$ cat src/rtl/snake_cmd_decoder.sv
// UART byte to snake-game command decoder: queued directions, pause toggle, restart pulse.
// Define SNAKE_ARROW_EN to add the ANSI arrow-key (ESC [ A..D) parser with inter-byte timeout.
module snake_cmd_decoder #(
  parameter int         DEPTH       = 4,
  parameter logic [1:0] INIT_DIR    = 2'b01,
  parameter int         ESC_TIMEOUT = 250000
) (
  input  logic                     clk,
  input  logic                     rstn,
  input  logic [7:0]               dataRX,
  input  logic                     WR_RX,
  input  logic                     tick,
  output logic [1:0]               dir,
  output logic                     dir_changed,
  output logic                     paused,
  output logic                     restart,
  output logic [$clog2(DEPTH):0]   fifo_count,
  output logic                     overflow
);

  localparam int PW = $clog2(DEPTH);
  localparam int CW = PW + 1;

  logic       pass_byte;
  logic       arrow_push;
  logic [1:0] arrow_dir;

  logic       cmd_push;
  logic [1:0] cmd_dir;
  logic       cmd_pause;
  logic       cmd_restart;

  logic [1:0]    mem [DEPTH];
  logic [PW-1:0] wr_ptr;
  logic [PW-1:0] rd_ptr;
  logic [1:0]    head;
  logic          full;
  logic          empty;
  logic          pop;
  logic          push;
  logic          drop;
  logic          accept;

`ifdef SNAKE_ARROW_EN
  localparam int            TW    = $clog2(ESC_TIMEOUT + 1);
  localparam logic [TW-1:0] TLAST = TW'(ESC_TIMEOUT - 1);

  typedef enum logic [1:0] {
    P_IDLE = 2'd0,
    P_ESC  = 2'd1,
    P_CSI  = 2'd2
  } parse_t;

  parse_t        state;
  parse_t        state_next;
  logic [TW-1:0] timer;
  logic [TW-1:0] timer_next;

  // Every byte inside a sequence re-arms the timer; silence for ESC_TIMEOUT cycles abandons it.
  always_comb begin
    state_next = state;
    timer_next = timer;
    pass_byte  = 1'b0;
    arrow_push = 1'b0;
    arrow_dir  = 2'b00;
    case (state)
      P_IDLE: begin
        if (WR_RX) begin
          if (dataRX == 8'h1B) begin
            state_next = P_ESC;
            timer_next = '0;
          end else begin
            pass_byte = 1'b1;
          end
        end
      end
      P_ESC, P_CSI: begin
        if (WR_RX) begin
          timer_next = '0;
          state_next = P_IDLE;
          if (dataRX == 8'h1B) begin
            state_next = P_ESC;
          end else if (state == P_ESC) begin
            if (dataRX == 8'h5B) state_next = P_CSI;
          end else begin
            case (dataRX)
              8'h41: begin arrow_push = 1'b1; arrow_dir = 2'b00; end
              8'h42: begin arrow_push = 1'b1; arrow_dir = 2'b10; end
              8'h43: begin arrow_push = 1'b1; arrow_dir = 2'b01; end
              8'h44: begin arrow_push = 1'b1; arrow_dir = 2'b11; end
              default: ;
            endcase
          end
        end else if (timer == TLAST) begin
          state_next = P_IDLE;
          timer_next = '0;
        end else begin
          timer_next = timer + TW'(1);
        end
      end
      default: state_next = P_IDLE;
    endcase
  end

  always_ff @(posedge clk or negedge rstn) begin
    if (!rstn) begin
      state <= P_IDLE;
      timer <= '0;
    end else if (cmd_restart) begin
      state <= P_IDLE;
      timer <= '0;
    end else begin
      state <= state_next;
      timer <= timer_next;
    end
  end
`else
  assign pass_byte  = WR_RX;
  assign arrow_push = 1'b0;
  assign arrow_dir  = 2'b00;
`endif

  always_comb begin
    cmd_push    = arrow_push;
    cmd_dir     = arrow_dir;
    cmd_pause   = 1'b0;
    cmd_restart = 1'b0;
    if (WR_RX && pass_byte) begin
      case (dataRX)
        8'h77: begin cmd_push = 1'b1; cmd_dir = 2'b00; end
        8'h64: begin cmd_push = 1'b1; cmd_dir = 2'b01; end
        8'h73: begin cmd_push = 1'b1; cmd_dir = 2'b10; end
        8'h61: begin cmd_push = 1'b1; cmd_dir = 2'b11; end
        8'h70: cmd_pause   = 1'b1;
        8'h72: cmd_restart = 1'b1;
        default: ;
      endcase
    end
  end

  // A pop frees a slot in the same cycle, so a push into a full FIFO alongside a pop is accepted.
  assign head   = mem[rd_ptr];
  assign full   = (fifo_count == CW'(DEPTH));
  assign empty  = (fifo_count == '0);
  assign pop    = tick && !paused && !empty && !cmd_restart;
  assign push   = cmd_push && (!full || pop);
  assign drop   = cmd_push && full && !pop;
  assign accept = pop && (head != dir) && (head != (dir ^ 2'b10));

  always_ff @(posedge clk) begin
    if (push) mem[wr_ptr] <= cmd_dir;
  end

  always_ff @(posedge clk or negedge rstn) begin
    if (!rstn) begin
      wr_ptr      <= '0;
      rd_ptr      <= '0;
      fifo_count  <= '0;
      dir         <= INIT_DIR;
      dir_changed <= 1'b0;
      paused      <= 1'b0;
      restart     <= 1'b0;
      overflow    <= 1'b0;
    end else if (cmd_restart) begin
      wr_ptr      <= '0;
      rd_ptr      <= '0;
      fifo_count  <= '0;
      dir         <= INIT_DIR;
      dir_changed <= 1'b0;
      paused      <= 1'b0;
      restart     <= 1'b1;
      overflow    <= 1'b0;
    end else begin
      restart     <= 1'b0;
      dir_changed <= accept;
      if (accept)    dir      <= head;
      if (cmd_pause) paused   <= ~paused;
      if (drop)      overflow <= 1'b1;
      if (push)      wr_ptr   <= wr_ptr + PW'(1);
      if (pop)       rd_ptr   <= rd_ptr + PW'(1);
      case ({push, pop})
        2'b10:   fifo_count <= fifo_count + CW'(1);
        2'b01:   fifo_count <= fifo_count - CW'(1);
        default: ;
      endcase
    end
  end

endmodule
$ cat config.mk
export PLATFORM = ihp-sg13g2
export DESIGN_NAME = snake_cmd_decoder
export DESIGN_NICKNAME = d
export VERILOG_FILES = /design/src/rtl/snake_cmd_decoder.sv
export SDC_FILE = /design/constraint.sdc
export NUM_CORES = 1
export LEC_CHECK = 0
export ABC_AREA = 1
export BUFFER_PORTS_ARGS = -buffer_cell sg13g2_buf_1
export CORE_MARGIN = 20
export CORE_UTILIZATION = 40
export DETAILED_ROUTE_END_ITERATION = 8
export MAX_ROUTING_LAYER = Metal4
export SLEW_MARGIN = 20
export SYNTH_ARGS = -nofsm -noshare
export SYNTH_HDL_FRONTEND = slang
export SYNTH_SLANG_ARGS = --single-unit
$ cat constraint.sdc
create_clock -name clk -period 2.09 [get_ports clk]
set_input_delay 0.1045 -clock clk [delete_from_list [all_inputs] [get_ports clk]]
set_output_delay 0.1045 -clock clk [all_outputs]
set_load 0.05 [all_outputs]
$ cat ihp-sg13g2_excerpts/config.mk
# Excerpt of ihp-sg13g2/config.mk
# The design's config.mk overrides what is set with ?=.
export DONT_USE_CELLS += \
sg13g2_lgcp_1 \
sg13g2_sighold \
sg13g2_slgcp_1 \
sg13g2_dfrbp_2
export MIN_ROUTING_LAYER    ?= Metal2
export MAX_ROUTING_LAYER    ?= Metal5
$ cat ihp-sg13g2_excerpts/tech.lef
# Excerpt of ihp-sg13g2/lef/sg13g2_tech.lef
LAYER Metal2
  TYPE ROUTING ;
  DIRECTION VERTICAL ;
  PITCH 0.48 ;
  WIDTH 0.20 ;
END Metal2
LAYER Metal3
  TYPE ROUTING ;
  DIRECTION HORIZONTAL ;
  PITCH 0.42 ;
  WIDTH 0.20 ;
END Metal3
LAYER Metal4
  TYPE ROUTING ;
  DIRECTION VERTICAL ;
  PITCH 0.48 ;
  WIDTH 0.20 ;
END Metal4
LAYER Metal5
  TYPE ROUTING ;
  DIRECTION HORIZONTAL ;
  PITCH 0.42 ;
  WIDTH 0.20 ;
END Metal5
# Excerpt of ihp-sg13g2/lef/sg13g2_stdcell.lef
SITE CoreSite
  CLASS CORE ;
  SIZE 0.48 BY 3.78 ;
END CoreSite
$ cat ihp-sg13g2_excerpts/setRC.tcl
# Excerpt of ihp-sg13g2/setRC.tcl
# kohm/um and pF/um, for estimates until the routed wires are extracted.
set_layer_rc -layer Metal2 -resistance 2.53519E-03 -capacitance 1.69121E-04
set_layer_rc -layer Metal3 -resistance 1.54329E-03 -capacitance 1.82832E-04
set_layer_rc -layer Metal4 -resistance 6.31424E-04 -capacitance 1.66454E-04
set_layer_rc -layer Metal5 -resistance 6.84051E-04 -capacitance 8.57431E-05
set_wire_rc -signal -resistance 2.07259E-03 -capacitance 1.73072E-04
set_wire_rc -clock -resistance 2.48603E-03 -capacitance 1.44812E-04
$ cat ihp-sg13g2_excerpts/cells.lib
/* An excerpt, not the whole library; the values are those that the flow read. It holds, for a
   selection of cell families, the type with the most total area after synthesis of the first run.
   It also covers part of the worst setup path after layout of the first run. Delay tables are given
   for some arcs of that path. The other tables are samples, cut to their first index points. Other
   cells, attributes and tables are omitted. */
/* ihp-sg13g2/lib/sg13g2_stdcell_typ_1p20V_25C.lib */
library (sg13g2_stdcell_typ_1p20V_25C) {
  delay_model : table_lookup;
  capacitive_load_unit (1,pf);
  leakage_power_unit : "1pW";
  time_unit : "1ns";
  voltage_unit : "1V";
  input_threshold_pct_fall : 50;
  input_threshold_pct_rise : 50;
  nom_temperature : 25;
  nom_voltage : 1.2;
  output_threshold_pct_fall : 50;
  output_threshold_pct_rise : 50;
  slew_lower_threshold_pct_fall : 20;
  slew_lower_threshold_pct_rise : 20;
  slew_upper_threshold_pct_fall : 80;
  slew_upper_threshold_pct_rise : 80;
  operating_conditions (sg13g2_stdcell_typ_1p20V_25C) {
    process : 1;
    temperature : 25;
    voltage : 1.2;
  }
  lu_table_template (TIMING_DELAY_7x7ds1) {
    variable_1 : input_net_transition;
    variable_2 : total_output_net_capacitance;
  }
  power_lut_template (passive_POWER_7x1ds1) {
    variable_1 : input_transition_time;
  }
  cell (sg13g2_a21oi_1) {
    area : 9.072;
    cell_leakage_power : 114.477;
    pin (Y) {
      direction : "output";
      function : "!((A1*A2)+B1)";
    }
    pin (A1) {
      direction : "input";
      capacitance : 0.00301392;
    }
    pin (A2) {
      direction : "input";
      capacitance : 0.00304949;
    }
    pin (B1) {
      direction : "input";
      capacitance : 0.00287829;
    }
  }
  cell (sg13g2_dfrbpq_1) {
    area : 48.9888;
    cell_leakage_power : 510.516;
    pin (Q) {
      direction : "output";
      function : "IQ";
    }
    pin (CLK) {
      direction : "input";
      capacitance : 0.00276968;
      internal_power () {
        rise_power (passive_POWER_7x1ds1) {
          index_1 ("0.0186, 0.0966");
          values ( \
            "0.0110468, 0.0106605" \
          );
        }
      }
    }
    pin (D) {
      direction : "input";
      capacitance : 0.00141962;
    }
    pin (RESET_B) {
      direction : "input";
      capacitance : 0.00508666;
    }
    ff (IQ,IQN) {
      clear : "RESET_B'";
      clocked_on : "CLK";
      next_state : "D";
    }
  }
  cell (sg13g2_inv_1) {
    area : 5.4432;
    cell_leakage_power : 63.0032;
    pin (Y) {
      direction : "output";
      function : "!(A)";
    }
    pin (A) {
      direction : "input";
      capacitance : 0.00286745;
    }
  }
  cell (sg13g2_nand2_1) {
    area : 7.2576;
    cell_leakage_power : 81.2456;
    pin (Y) {
      direction : "output";
      function : "!(A*B)";
    }
    pin (A) {
      direction : "input";
      capacitance : 0.00288593;
    }
    pin (B) {
      direction : "input";
      capacitance : 0.00297812;
    }
  }
  cell (sg13g2_nand2_2) {
    area : 10.8864;
    pin (Y) {
      direction : "output";
      function : "!(A*B)";
      timing () {
        related_pin : "B";
        timing_sense : negative_unate;
        timing_type : combinational;
        cell_rise (TIMING_DELAY_7x7ds1) {
          index_1 ("0.0186, 0.0966, 0.174, 0.3294, 0.6408, 1.263, 2.5074");
          index_2 ("0.001, 0.0468, 0.078, 0.1296, 0.216, 0.36, 0.6");
          values ( \
            "0.0246127, 0.0903247, 0.133784, 0.205462, 0.325464, 0.525477, 0.858124", \
            "0.0487727, 0.133504, 0.17829, 0.250165, 0.370137, 0.570481, 0.902809", \
            "0.0611994, 0.168046, 0.21761, 0.292105, 0.412426, 0.612261, 0.945095", \
            "0.0776601, 0.22231, 0.28416, 0.370306, 0.49817, 0.700453, 1.03333", \
            "0.0970966, 0.301209, 0.384331, 0.496352, 0.649772, 0.871069, 1.21215", \
            "0.117837, 0.402762, 0.52099, 0.672913, 0.87744, 1.15228, 1.53852", \
            "0.135257, 0.528177, 0.697817, 0.918504, 1.20165, 1.57283, 2.06489" \
          );
        }
      }
    }
    pin (A) {
      direction : "input";
      capacitance : 0.00559162;
    }
    pin (B) {
      direction : "input";
      capacitance : 0.00571313;
    }
  }
  cell (sg13g2_nor2_1) {
    area : 7.2576;
    pin (Y) {
      direction : "output";
      function : "!(A+B)";
      timing () {
        related_pin : "B";
        timing_sense : negative_unate;
        timing_type : combinational;
        cell_rise (TIMING_DELAY_7x7ds1) {
          index_1 ("0.0186, 0.0966, 0.174, 0.3294, 0.6408, 1.263, 2.5074");
          index_2 ("0.001, 0.0234, 0.039, 0.0648, 0.108, 0.18, 0.3");
          values ( \
            "0.0354437, 0.167884, 0.257977, 0.406183, 0.654438, 1.06774, 1.75696", \
            "0.0583183, 0.203188, 0.293381, 0.442158, 0.690831, 1.10461, 1.79402", \
            "0.0706742, 0.236449, 0.327929, 0.476635, 0.725244, 1.14, 1.82824", \
            "0.0875366, 0.294866, 0.395804, 0.54924, 0.798443, 1.21217, 1.90141", \
            "0.110238, 0.382659, 0.507416, 0.682432, 0.944948, 1.36212, 2.05097", \
            "0.139966, 0.503209, 0.664244, 0.885028, 1.19355, 1.64636, 2.34522", \
            "0.178398, 0.659607, 0.878351, 1.16965, 1.5666, 2.11326, 2.89652" \
          );
        }
      }
    }
    pin (A) {
      direction : "input";
      capacitance : 0.00304068;
    }
    pin (B) {
      direction : "input";
      capacitance : 0.00291906;
    }
  }
  cell (sg13g2_o21ai_1) {
    area : 9.072;
    cell_leakage_power : 126.64;
    pin (Y) {
      direction : "output";
      function : "!((A1+A2)*B1)";
    }
    pin (A1) {
      direction : "input";
      capacitance : 0.00337155;
    }
    pin (A2) {
      direction : "input";
      capacitance : 0.0033406;
    }
    pin (B1) {
      direction : "input";
      capacitance : 0.00320963;
    }
  }
}
== Yosys cells after proc, flatten, opt, wreduce, memory -nomap -nowiden ==
Memories as Yosys holds them, arrays and structs flattened.
Cells that the tools add are included.

* ROM bits: 0
* Latch bits: 0
* Memories: 1
* Logic and storage cells: 72
* Bits of input ports: 12
* Output and inout port bits: 9
* Register bits after elaboration: 13
* Memory bits (writable): 8

* Equal/unequal tests: 11
* Shift-type cells: 0
* Bitwise operators: 2
* Mux-type cells: 24
* $mul: 0
* Reduce and logical (&&, ||, !) cells: 22
* $add $sub $neg: 4
* Div/mod/pow operators: 0
* Magnitude comparators: 0

{| class="wikitable"
|+ Memories
! name !! depth !! bits a word !! rd ports !! clocked after memory_dff !! wr ports !! line !! RTL
|-
| mem || 4 || 2 || 1 || 0 || 1 || 33 || <nowiki>logic [1:0] mem [DEPTH];</nowiki>
|}

{| class="wikitable"
|+ Operator list
! cell !! number
|-
| $eq A8 B7 Y1 const B || 6
|-
| $mux W1 || 14
|-
| $mux W2 || 7
|-
| $reduce_bool A2 Y1 || 5
|-
| $logic_and A1 B1 Y1 || 8
|-
| $pmux W2 S3 || 1
|-
| $pmux W3 S2 || 1
|-
| $logic_not A1 Y1 || 5
|-
| $add A2 B1 Y2 const B || 2
|-
| $ne A2 B2 Y1 || 2
|-
| $reduce_or A4 Y1 || 1
|-
| $add A3 B1 Y3 const B || 1
|-
| $eq A3 B3 Y1 const B || 1
|-
| $logic_not A3 Y1 || 1
|-
| $mux W3 || 1
|-
| $reduce_bool A3 Y1 || 1
|-
| $sub A3 B1 Y3 const B || 1
|-
| $eq A2 B1 Y1 const B || 1
|-
| $eq A2 B2 Y1 const B || 1
|-
| $not A1 Y1 || 2
|-
| $logic_or A1 B1 Y1 || 1
|}

== Longest topological paths before layout ==
Gate-level depths: netlist of the first run.

* Depth in word-level cells: 10
* Mapped depth: 13
* Gate-level depth less buffers: 12

== Worst setup path after synthesis of the first run ==
No wires, ideal clock.

* Path type: flip-flop to flip-flop
* From: register fifo_count[1]
* To: register fifo_count[2]
* Path slack: 0.925 ns
* Cell stages (with the launch flop): 11
* Period minus slack after synthesis: 1.165 ns
* Data required time: 1.971 ns
* Data arrival time: 1.046 ns
* Path buffers: 1
* Setup time: 0.119 ns
* Cells stage by stage: dfrbpq_1 -> nor2_1 -> nand2_1 -> nand4_1 -> buf_2 -> nor2_1 -> nor2_2 -> nand2_2 -> nand2_2 -> nand2_2 -> nor2b_2

* Longest elaborated chain between the ends: 9
* Elaborated cells on any way between the ends: 15
* Classes of those cells: add/sub: 2; eq/ne: 3; mux: 2; reduce/logical: 8

{| class="wikitable"
|+ RTL lines
! element !! line !! RTL
|-
| from (decl) || 17 || <nowiki>output logic [$clog2(DEPTH):0] fifo_count,</nowiki>
|-
| from (signal assigned) || 182 || <nowiki>2'b10: fifo_count <= fifo_count + CW'(1);</nowiki>
|-
| from (signal assigned) || 183 || <nowiki>2'b01: fifo_count <= fifo_count - CW'(1);</nowiki>
|-
| $logic_not A3 Y1 || 144 || <nowiki>assign empty = (fifo_count == '0);</nowiki>
|-
| $logic_not A1 Y1 || 145 || <nowiki>assign pop = tick && !paused && !empty && !cmd_restart;</nowiki>
|-
| $logic_and A1 B1 Y1 (2 in a row) || 145 ||
|-
| $logic_or A1 B1 Y1 || 146 || <nowiki>assign push = cmd_push && (!full || pop);</nowiki>
|-
| $logic_and A1 B1 Y1 || 146 ||
|-
| $eq A2 B1 Y1 or $eq A2 B2 Y1 (tied branches) || 181 || <nowiki>case ({push, pop})</nowiki>
|-
| $pmux W3 S2 || 181 ||
|-
| $mux W3 || 164 || <nowiki>end else if (cmd_restart) begin</nowiki>
|}

Parallel ways exist; a longest one is shown, timed or not.
A chain may end at the register's enable or synchronous reset.

== Final worst setup path of the first run ==
* From: register fifo_count[0]
* To: register fifo_count[2]

The elaborated chain is that of the path after synthesis.

== Cells and area after synthesis of the first run, for the excerpt's cell types ==
{| class="wikitable"
|+ Instances and area
! library cell !! number !! area of all instances (um^2)
|-
| dfrbpq_1 || 21 || 1,028.8
|-
| o21ai_1 || 15 || 136.1
|-
| a21oi_1 || 13 || 117.9
|-
| inv_1 || 20 || 108.9
|-
| nand2_1 || 15 || 108.9
|-
| nand2_2 || 8 || 87.1
|-
| nor2_1 || 10 || 72.6
|-
| types not in the excerpt (16) || 39 || 428.2
|-
| total || 141 || 2,088.4
|}

== Worst setup path after layout of the first run, arc by arc ==
Loads are pin plus wire capacitance. Wire resistance can move a delay away from a plain table lookup.

* Path type: flip-flop to flip-flop
* Launch clock arrival: 0.1899 ns

{| class="wikitable"
|+ Arc by arc
! library cell !! pins !! edge in and out !! wire delay to the input (ns) !! input slew (ns) !! load capacitance (pF) !! arc delay (ns)
|-
| dfrbpq_1 || CLK -> Q || rise -> rise || 0.0000 || 0.0456 || 0.0237 || 0.2354
|-
| nor2_1 || B -> Y || rise -> fall || 0.0004 || 0.1024 || 0.0116 || 0.0810
|-
| nand2_1 || A -> Y || fall -> rise || 0.0001 || 0.0575 || 0.0093 || 0.0609
|-
| nand4_1 || D -> Y || rise -> fall || 0.0001 || 0.0542 || 0.0284 || 0.3135
|-
| nor2_1 || B -> Y || fall -> rise || 0.0003 || 0.3358 || 0.0065 || 0.1390
|-
| nor2_2 || B -> Y || rise -> fall || 0.0001 || 0.1167 || 0.0071 || 0.0556
|-
| nand2_2 || B -> Y || fall -> rise || 0.0001 || 0.0438 || 0.0254 || 0.0706
|-
| nand2_2 || A -> Y || rise -> fall || 0.0002 || 0.0680 || 0.0078 || 0.0579
|-
| nand2_2 || A -> Y || fall -> rise || 0.0001 || 0.0429 || 0.0034 || 0.0302
|-
| nor2b_2 || B_N -> Y || rise -> rise || 0.0000 || 0.0265 || 0.0043 || 0.0922
|}

* Data arrival time: 1.3275 ns
* Data required time: 2.1637 ns
* Path slack: 0.8363 ns

==> qor.csv, run 1 <==
stage;metric;value;unit
sta;pins over their fanout limit;0;
sta;final setup TNS;0;ps
layout;Non-Filler Cell Area, Final;2360;um^2
worst_setup_path;CP arrival;1330;ps
global_route;initial antenna violation count;0;
layout;Finished Layout Cells;176;
clock_tree;Sink Count;21;
worst_setup_path;WS Path Type;register to register;
layout;share of post-route cells with drive strength above 1;13.6;%
routing;WL Metal4;11;um
sta;hold slack;191;ps
global_route;vias in the first global route;986;
layout;number of fill cells in the layout;301;
sta;Clock Skew;3.79;ps
sta;Final WS setup;836;ps
sta;Fin. Hold Viols;0;
logic_synthesis;synthesized cell area;2090;um^2
sta;Slew @ Worst Pin;336;ps
sta;Max Transition Viols Final;0;
clock_tree;post-cts gate resize count;0;
placement;# port buffers;20;
layout;nets;187;
clock_tree;Clk Latency, worst-skew pair;190;ps
routing;highest metal used;Metal4;
worst_setup_path;CP max FO;7;
routing;routed wire length;3320;um
power_and_ir_drop;total power divided by cell area;490;nW/um^2
global_route;largest net degree at the start of global routing;9;
power_and_ir_drop;P_leak;166;nW
placement;post-DP HPWL;2750;um
routing;wire length on Metal3;1540;um
sta;f_max;0.798;GHz
floorplanning;Die H;112;um
outcome;status;finished, final reports clean;
logic_synthesis;Synth cell types;23;
worst_setup_path;R2R Path Start;fifo_count[0];
worst_setup_path;RR Endpoint;fifo_count[2];
worst_setup_path;Worst R2R Setup Slack;840;ps
placement;Placer Congestion;0.655;
floorplanning;core area;4900;um^2
global_route;GRT Residual Overflow;0;
routing;first-pass iteration count of the detailed router;4;
routing;routed len/inst;18.9;um
placement;dpl cells;168;
layout;# diodes;0;
logic_synthesis;Yosys warning count;1;
flow_run;max cap viols;0;
sta;fin crit share;60.0;%
clock_tree;CTS max path bufs;2;
min_path;worst min path class;primary input to register;
clock_tree;Worst-path clk slew;50;ps
floorplanning;n_taps;0;
min_path;Min-Delay Path Depth;4;
worst_setup_path;Worst R2R Path Depth;9;
sta;final setup violating endpoints;0;
routing;Metal2 WL;1770;um
layout;area grow syn2layout;13.2;%
worst_setup_path;Critical Path Sink Type;register;
clock_tree;Hold-fix buffers, CTS;0;
logic_synthesis;Mean Syn Cell Area;14.8;um^2
routing;Antenna Violating Nets Remaining;0;
power_and_ir_drop;Worst VDD drop;0.00163;V
worst_setup_path;critical path startpoint category;register;
routing;DRC Markers;0;
floorplanning;die area;12600;um^2
logic_synthesis;Syn Inst Count;141;
worst_setup_path;CP Capture Point;fifo_count[2];
worst_setup_path;Critical Path Start;fifo_count[0];
global_route;gr usage total;5.61;%
floorplanning;Die W;112;um
sta;Relative slew margins;86.6;%
floorplanning;I/O pin count;21;
routing;via-per-instance ratio;5.44;
placement;dpl ws;726;ps
sta;RSZ-0062 raised after global routing;no;
logic_synthesis;Synth Register Bits;21;
clock_tree;H-tree depth;2;
placement;area post-placement;2280;um^2
routing;DR vias;958;
logic_synthesis;post-synthesis sequential area ratio;49.3;%
worst_setup_path;CP required;2160;ps
sta;fin crit period;1250;ps
clock_tree;Post-CTS Setup Bufs;0;
floorplanning;FP Rows;18;
routing;initial DRC count;49;
clock_tree;CTS Buf Count;5;
global_route;first-pass GRT wire length;5580;um
floorplanning;starting density of the core;42.6;%
clock_tree;CTS tree;done;
clock_tree;Root Buffer;buf_4;
[kinds of logic after synthesis]
logic type,share of synthesized area [%]
compound gates,12.9
xor+xnor,2.09
buf+inv,7.38
flops,49.3
mux,0.869
other cells,0.348
simple gates,27.2
[per-stage QoR]
stage | power [W] | util (%)
finish | 0.00116 | 48.3
global route | 0.00122 | 48.3
CTS | 0.00117 | 48.3
detailed placement | 0.000982 | 46.4
global placement | 0.000983 | 46.4
floorplan | 0.000912 | -
[power by group]
group / internal, W / switching [W]
clock: 0.0000924 / 0.0000918
combinational: 0.0000917 / 0.000205
sequential: 0.000637 / 0.0000395
total: 0.000821 / 0.000337
[Yosys cell counts]
master	count	share of area, %
nand2_2	8	4.2
inv_2	2	0.70
nand3b_1	1	0.61
buf_1	1	0.35
buf_4	1	0.70
a21oi_1	13	5.6
a21oi_2	1	0.70
nor3_1	6	2.6
nand4_1	1	0.52
mux2_1	1	0.87
dfrbpq_1	21	49
o21ai_1	15	6.5
buf_2	1	0.43
nor3_2	4	3.1
nand2_1	15	5.2
nor2_1	10	3.5
tiehi	1	0.35
xnor2_1	3	2.1
nand3_1	11	4.8
nor2_2	2	1.0
and2_1	1	0.43
inv_1	20	5.2
nor2b_2	2	1.2
[flip-flops by register name, indices dropped and copies added, names as in the netlist]
| register | count |
|---|---|
| dir | 2 |
| dir_changed | 1 |
| fifo_count | 3 |
| mem | 8 |
| overflow | 1 |
| paused | 1 |
| rd_ptr | 2 |
| restart | 1 |
| wr_ptr | 2 |
[routing by layer]
layer / vias up / global-route usage, %
Metal3: 4 / 6.72
Metal1: 537 / -
Metal5: - / -
Metal2: 417 / 9.72
Metal4: 0 / 0
[area by class of cell]
cell class,instances,area (um^2),area share (%)
sequential,21,1030,43.5
multi-input combinational,94,898,38.0
inverter,22,123,5.22
tie,8,58.1,2.46
clock buffer,5,72.6,3.07
timing repair buffer,23,167,7.06
clock inverter,3,16.3,0.691
[how the worst min path moves through the flow]
stage / startpoint / endpoint / slack, ps
global placement: dir[1] / dir[1] / 280
CTS: dataRX[7] / paused / 190
detailed placement: dir[1] / dir[1] / 280
global route: dataRX[7] / paused / 200
finish: dataRX[7] / paused / 190
floorplan: rstn / dir[0] / 200
[cell usage in the layout (no fill, tap or decap), drive strengths merged]
| cell | count |
|---|---|
| a21oi | 14 |
| and2 | 1 |
| buf | 28 |
| dfrbpq | 21 |
| inv | 25 |
| mux2 | 1 |
| nand2 | 23 |
| nand3 | 11 |
| nand3b | 1 |
| nand4 | 1 |
| nor2 | 12 |
| nor2b | 2 |
| nor3 | 10 |
| o21ai | 15 |
| tiehi | 8 |
| xnor2 | 3 |
[worst max-delay path, cell delays in order (launching register included)]
cell	delay, ps
dfrbpq_1	240
nor2_1	80
nand2_1	60
nand4_1	310
nor2_1	140
nor2_2	60
nand2_2	70
nand2_2	60
nand2_2	30
nor2b_2	90
Power figures use the tool's default switching activity.
==> inputs of run 2 (changes only) <==
Clock period 2.09 ns to 1.25 ns, I/O delays scaled along.
==> run 2 against run 1 <==
Power up 68%. Clock power increased by 66%. First-iteration DRC count fell by 45%. Non-clock buffer count up 3. Sequential cell count unchanged. Sequential share of layout area down 0.40 points. Worst setup slack got worse by 690 ps. Critical path depth did not move.
==> qor.csv, run 2 (synthesized netlist as in run 1, its figures left out) <==
stage;metric;value;unit
outcome;status;finished, final reports clean;
placement;# port buffers;20;
clock_tree;Sink Count;21;
routing;routed wire length;3450;um
routing;via-per-instance ratio;5.35;
worst_setup_path;CP max FO;6;
clock_tree;CTS Buf Count;5;
layout;commonest non-fill, non-tap cells in the layout;buf_1 (26), inv_1 (23), dfrbpq_1 (21), nand2_1 (15), o21ai_1 (15);
global_route;gr usage total;5.94;%
power_and_ir_drop;Tot Pwr;0.00194;W
worst_setup_path;crit-path max cell delay;240;ps
worst_setup_path;WS Path Type;register to register;
layout;Top Registers;mem: 8 flops, fifo_count: 3 flops;
global_route;vias in the first global route;975;
power_and_ir_drop;Worst VDD drop;0.00561;V
global_route;first-pass GRT wire length;5780;um
clock_tree;Worst-path clk slew;50;ps
power_and_ir_drop;P_leak;166;nW
routing;DR vias;957;
worst_setup_path;slowest CP cell;dfrbpq_1;
floorplanning;starting density of the core;42.6;%
clock_tree;post-cts gate resize count;0;
layout;# diodes;0;
floorplanning;core area;4900;um^2
layout;share of post-route cells with drive strength above 1;13.4;%
layout;register name with the most flops;mem;
layout;commonest non-fill, non-tap cell in the layout;buf_1;
global_route;Top Usage Layer GRT;Metal2;
sta;fin crit share;88.1;%
clock_tree;Root Buffer;buf_4;
global_route;routing usage on Metal3;6.87;%
worst_setup_path;Top delay family on crit path;simple AND/OR/NAND/NOR gates;
layout;post-layout util;48.7;%
layout;number of fill cells in the layout;295;
sta;Relative slew margins;90.6;%
worst_setup_path;critical path buffer and inverter count;0;
floorplanning;FP Rows;18;
flow_run;max cap viols;0;
clock_tree;CTS max path bufs;2;
floorplanning;Die H;112;um
sta;final setup violating endpoints;0;
placement;post-DP HPWL;2870;um
layout;area grow syn2layout;14.2;%
clock_tree;Clk Latency, worst-skew pair;190;ps
sta;fin crit period;1100;ps
sta;f_max;0.908;GHz
layout;Multi-input gate area;898;um^2
routing;first-pass iteration count of the detailed router;4;
sta;hold slack;146;ps
sta;Max Transition Viols Final;0;
global_route;GRT Residual Overflow;0;
sta;RSZ-0062 raised after global routing;no;
global_route;largest net degree at the start of global routing;9;
routing;initial DRC count;27;
worst_setup_path;crit-path most repeated cell;nand2_2;
sta;Slew @ Worst Pin;235;ps
worst_setup_path;critical path startpoint category;register;
floorplanning;n_taps;0;
floorplanning;die area;12600;um^2
layout;nets;190;
layout;Non-Filler Cell Area, Final;2390;um^2
power_and_ir_drop;total power divided by cell area;814;nW/um^2
worst_setup_path;crit path cell chain;nor2_1 -> nand2_1 -> nand4_1 -> nor2_1 -> nor2_2 -> nand2_2 -> nand2_2 -> nand2_2 -> nor2b_2;
clock_tree;H-tree depth;2;
routing;DRC Markers;0;
layout;register area;1030;um^2
routing;Antenna Violating Nets Remaining;0;
min_path;worst min path class;primary input to register;
floorplanning;Die W;112;um
floorplanning;I/O pin count;21;
clock_tree;Post-CTS Setup Bufs;0;
global_route;Metal4 Use GR;0;%
placement;Placer Congestion;0.673;
global_route;initial antenna violation count;0;
worst_setup_path;CP required;1320;ps
global_route;Global Route Metal2 Usage;10.6;%
placement;area post-placement;2300;um^2
worst_setup_path;CP arrival;1170;ps
sta;pins over their fanout limit;0;
sta;Fin. Hold Viols;0;
layout;max FFs per register;8;
routing;routed len/inst;19.2;um
worst_setup_path;Critical Path Sink Type;register;
sta;Clock Skew;5.63;ps
clock_tree;Hold-fix buffers, CTS;0;
clock_tree;CTS tree;done;
sta;final setup TNS;0;ps
==> run 2: changes by cell type in the layout (fill, tap and decap cells not counted), sizes merged <==
cell,change
buf,+3
==> run 2: worst paths after layout <==
check	from	end	slack [ps]	cells after the start
max	fifo_count[0]	fifo_count[2]	150	9
min	dataRX[1]	paused	150	4
max reg2reg	fifo_count[0]	fifo_count[2]	150	9
min reg2reg	dir[1]	dir[1]	300	2
max in group asynchronous	rstn	dir[0]	780	2
min in group asynchronous	rstn	fifo_count[0]	170	1
==> run 2: power by group <==
group / switching [W] / internal, W
Clock: 0.000152 / 0.000155
Sequential: 0.0000745 / 0.00106
Combinational: 0.000342 / 0.000154
Total: 0.000568 / 0.00137
==> run 2: area by class of cell <==
| class | count | area share, % |
|---|---|---|
| clock buffer | 5 | 3.04 |
| clock inverter | 3 | 0.684 |
| inverter | 22 | 5.17 |
| multi-input combinational | 94 | 37.6 |
| sequential | 21 | 43.1 |
| tie | 8 | 2.43 |
| timing repair buffer | 26 | 7.91 |
==> run 2: stage by stage <==
stage,setup slack [ps],instances
2_1_floorplan,84.6,148
3_3_place_gp,76.2,171
3_5_place_dp,28.8,171
4_1_cts,153,179
5_1_grt,18.4,179
6_report,149,179
==> run 2: worst reg2reg max path, stage delays in order (launching register included) <==
cell      delay [ps]
dfrbpq_1         240
nor2_1            90
nand2_1           60
nand4_1          190
nor2_1           110
nor2_2            50
nand2_2           70
nand2_2           50
nand2_2           30
nor2b_2           90
==> run 2: routing by layer <==
metal   up-vias  wire (um)
Metal5        -          0
Metal4        0         15
Metal3        4       1590
Metal2      411       1830
Metal1      542          -
==> inputs of run 3 (changes only) <==
Settings changed: GPL_TIMING_DRIVEN set to 0.
Clock period 1.25 ns to 1 ns, I/O delays scaled along.
==> run 3 against run 2 <==
The flow now finishes with violations (negative setup slack). Cell count increased by 15%. Utilization increased by 6.7 points. Fmax increased by 2.3%. Non-clock buffer count increased by 26. Die area unchanged. Cell area increased by 14%. Critical path type unchanged. Largest power group unchanged.
==> qor.csv, run 3 (synthesized netlist as in run 1, its figures left out) <==
stage;metric;value;unit
sta;Fin. Hold Viols;0;
worst_setup_path;crit path cell chain;inv_4 -> nand3_1 -> buf_2 -> nand2_1 -> nand2_2 -> nor3_2 -> mux2_1;
sta;fin crit period;1080;ps
clock_tree;H-tree depth;2;
sta;Slew @ Worst Pin;227;ps
routing;routed wire length;3920;um
worst_setup_path;slowest CP cell;dfrbpq_2;
clock_tree;Root Buffer;buf_4;
sta;Max Transition Viols Final;0;
floorplanning;I/O pin count;21;
clock_tree;CTS Buf Count;5;
layout;commonest non-fill, non-tap cells in the layout;buf_1 (41), inv_1 (20), o21ai_1 (15), dfrbpq_1 (15), nand2_2 (12);
layout;# diodes;0;
flow_run;max cap viols;0;
sta;hold slack;130;ps
worst_setup_path;critical path startpoint category;register;
sta;RSZ-0062 raised after global routing;yes;
layout;nets;216;
clock_tree;CTS max path bufs;2;
power_and_ir_drop;P_leak;147;nW
layout;commonest non-fill, non-tap cell in the layout;buf_1;
sta;Clock Skew;4.06;ps
routing;via-per-instance ratio;5.21;
placement;post-DP HPWL;2860;um
sta;Final WS setup;-76.5;ps
sta;fin crit share;108;%
worst_setup_path;CP max FO;4;
layout;share of post-route cells with drive strength above 1;27.3;%
global_route;GRT Residual Overflow;0;
worst_setup_path;CP required;1080;ps
power_and_ir_drop;total power divided by cell area;951;nW/um^2
floorplanning;starting density of the core;42.6;%
clock_tree;Sink Count;21;
global_route;largest net degree at the start of global routing;9;
sta;pins over their fanout limit;0;
outcome;status;finished, violations left;
routing;DRC Markers;0;
floorplanning;die area;12600;um^2
sta;final setup violating endpoints;8;
layout;area grow syn2layout;30.0;%
worst_setup_path;WS Path Type;register to register;
clock_tree;Worst-path clk slew;40;ps
worst_setup_path;Critical Path Sink Type;register;
power_and_ir_drop;Tot Pwr;0.00258;W
clock_tree;Hold-fix buffers, CTS;0;
routing;Antenna Violating Nets Remaining;0;
routing;first-pass iteration count of the detailed router;4;
worst_setup_path;crit-path max cell delay;200;ps
outcome;failing checks;negative setup slack;
global_route;vias in the first global route;1059;
worst_setup_path;CP arrival;1150;ps
routing;DR vias;1068;
layout;post-layout util;55.4;%
sta;final setup TNS;-260;ps
global_route;first-pass GRT wire length;6390;um
routing;routed len/inst;19.1;um
layout;register name with the most flops;mem;
sta;Relative slew margins;91.0;%
clock_tree;Clk Latency, worst-skew pair;190;ps
sta;f_max;0.929;GHz
floorplanning;n_taps;0;
global_route;initial antenna violation count;0;
layout;Top Registers;mem: 8 flops, fifo_count: 3 flops;
floorplanning;FP Rows;18;
min_path;worst min path class;primary input to register;
floorplanning;Die H;112;um
power_and_ir_drop;Worst VDD drop;0.00600;V
layout;max FFs per register;8;
floorplanning;core area;4900;um^2
clock_tree;CTS tree;done;
routing;initial DRC count;109;
floorplanning;Die W;112;um
placement;# port buffers;20;
global_route;gr usage total;6.53;%
placement;Placer Congestion;0.647;
-- run 3: cell types whose count changed in the layout (fill, tap and decap cells not counted), sizes merged --
cell  before  now
buf       31   57
-- run 3: where the power goes --
| group | switching, W | total [W] | internal (W) |
|---|---|---|---|
| clock network | 0.000184 | 0.000377 | 0.000193 |
| registers | 0.0000907 | 0.00144 | 0.00135 |
| logic | 0.000488 | 0.000763 | 0.000274 |
-- run 3: final timing paths --
kind                            from   endpoint  slack [ps]  cells past startpoint
setup / recovery              paused  mem[3][0]         -80                      7
hold / removal             dataRX[1]     paused         130                      4
setup reg to reg              paused  mem[3][0]         -80                      7
hold reg to reg               dir[1]     dir[1]         290                      2
max in group asynchronous       rstn   overflow         500                      3
min in group asynchronous       rstn  rd_ptr[1]         210                      2
-- run 3: cell type report --
| class | count | area [um^2] |
|---|---|---|
| buffer | 1 | 9.07 |
| clock buffer | 5 | 72.6 |
| clock inverter | 3 | 16.3 |
| fill | 292 | 2180 |
| inverter | 22 | 132 |
| multi-input combinational | 94 | 953 |
| sequential | 21 | 1040 |
| tie | 8 | 58.1 |
| timing repair buffer | 51 | 434 |
-- run 3: repair_timing --
action                                  4_1_cts  5_1_grt
gates cloned                                  0        0
resized for setup                            12       10
pin swaps                                    13       14
endpoints found under the setup margin       14       18
setup buffers                                21       10
-- run 3: metal layers --
layer   vias to the layer above  track usage (%)  wire, um
Metal4                        0            0.156       158
Metal1                      592                -         -
Metal2                      448             13.1      2200
Metal5                        -                -         0
Metal3                       28             6.41      1550
-- run 3: stage by stage --
step	worst slack (ps)	area [um^2]	std cells
after global routing	-142	2710	205
final	-76.5	2710	205
after global placement	-190	2310	168
after detailed placement	-390	2340	172
after floorplan	-3.20	2160	148
after CTS	-45.0	2640	200
-- run 3: critical path: cells and delay by family (launching register included) --
family                 cells  cell delay, ps
muxes                      1             190
DFF                        1             200
and+or+nand+nor            4             400
buffers and inverters      2             170
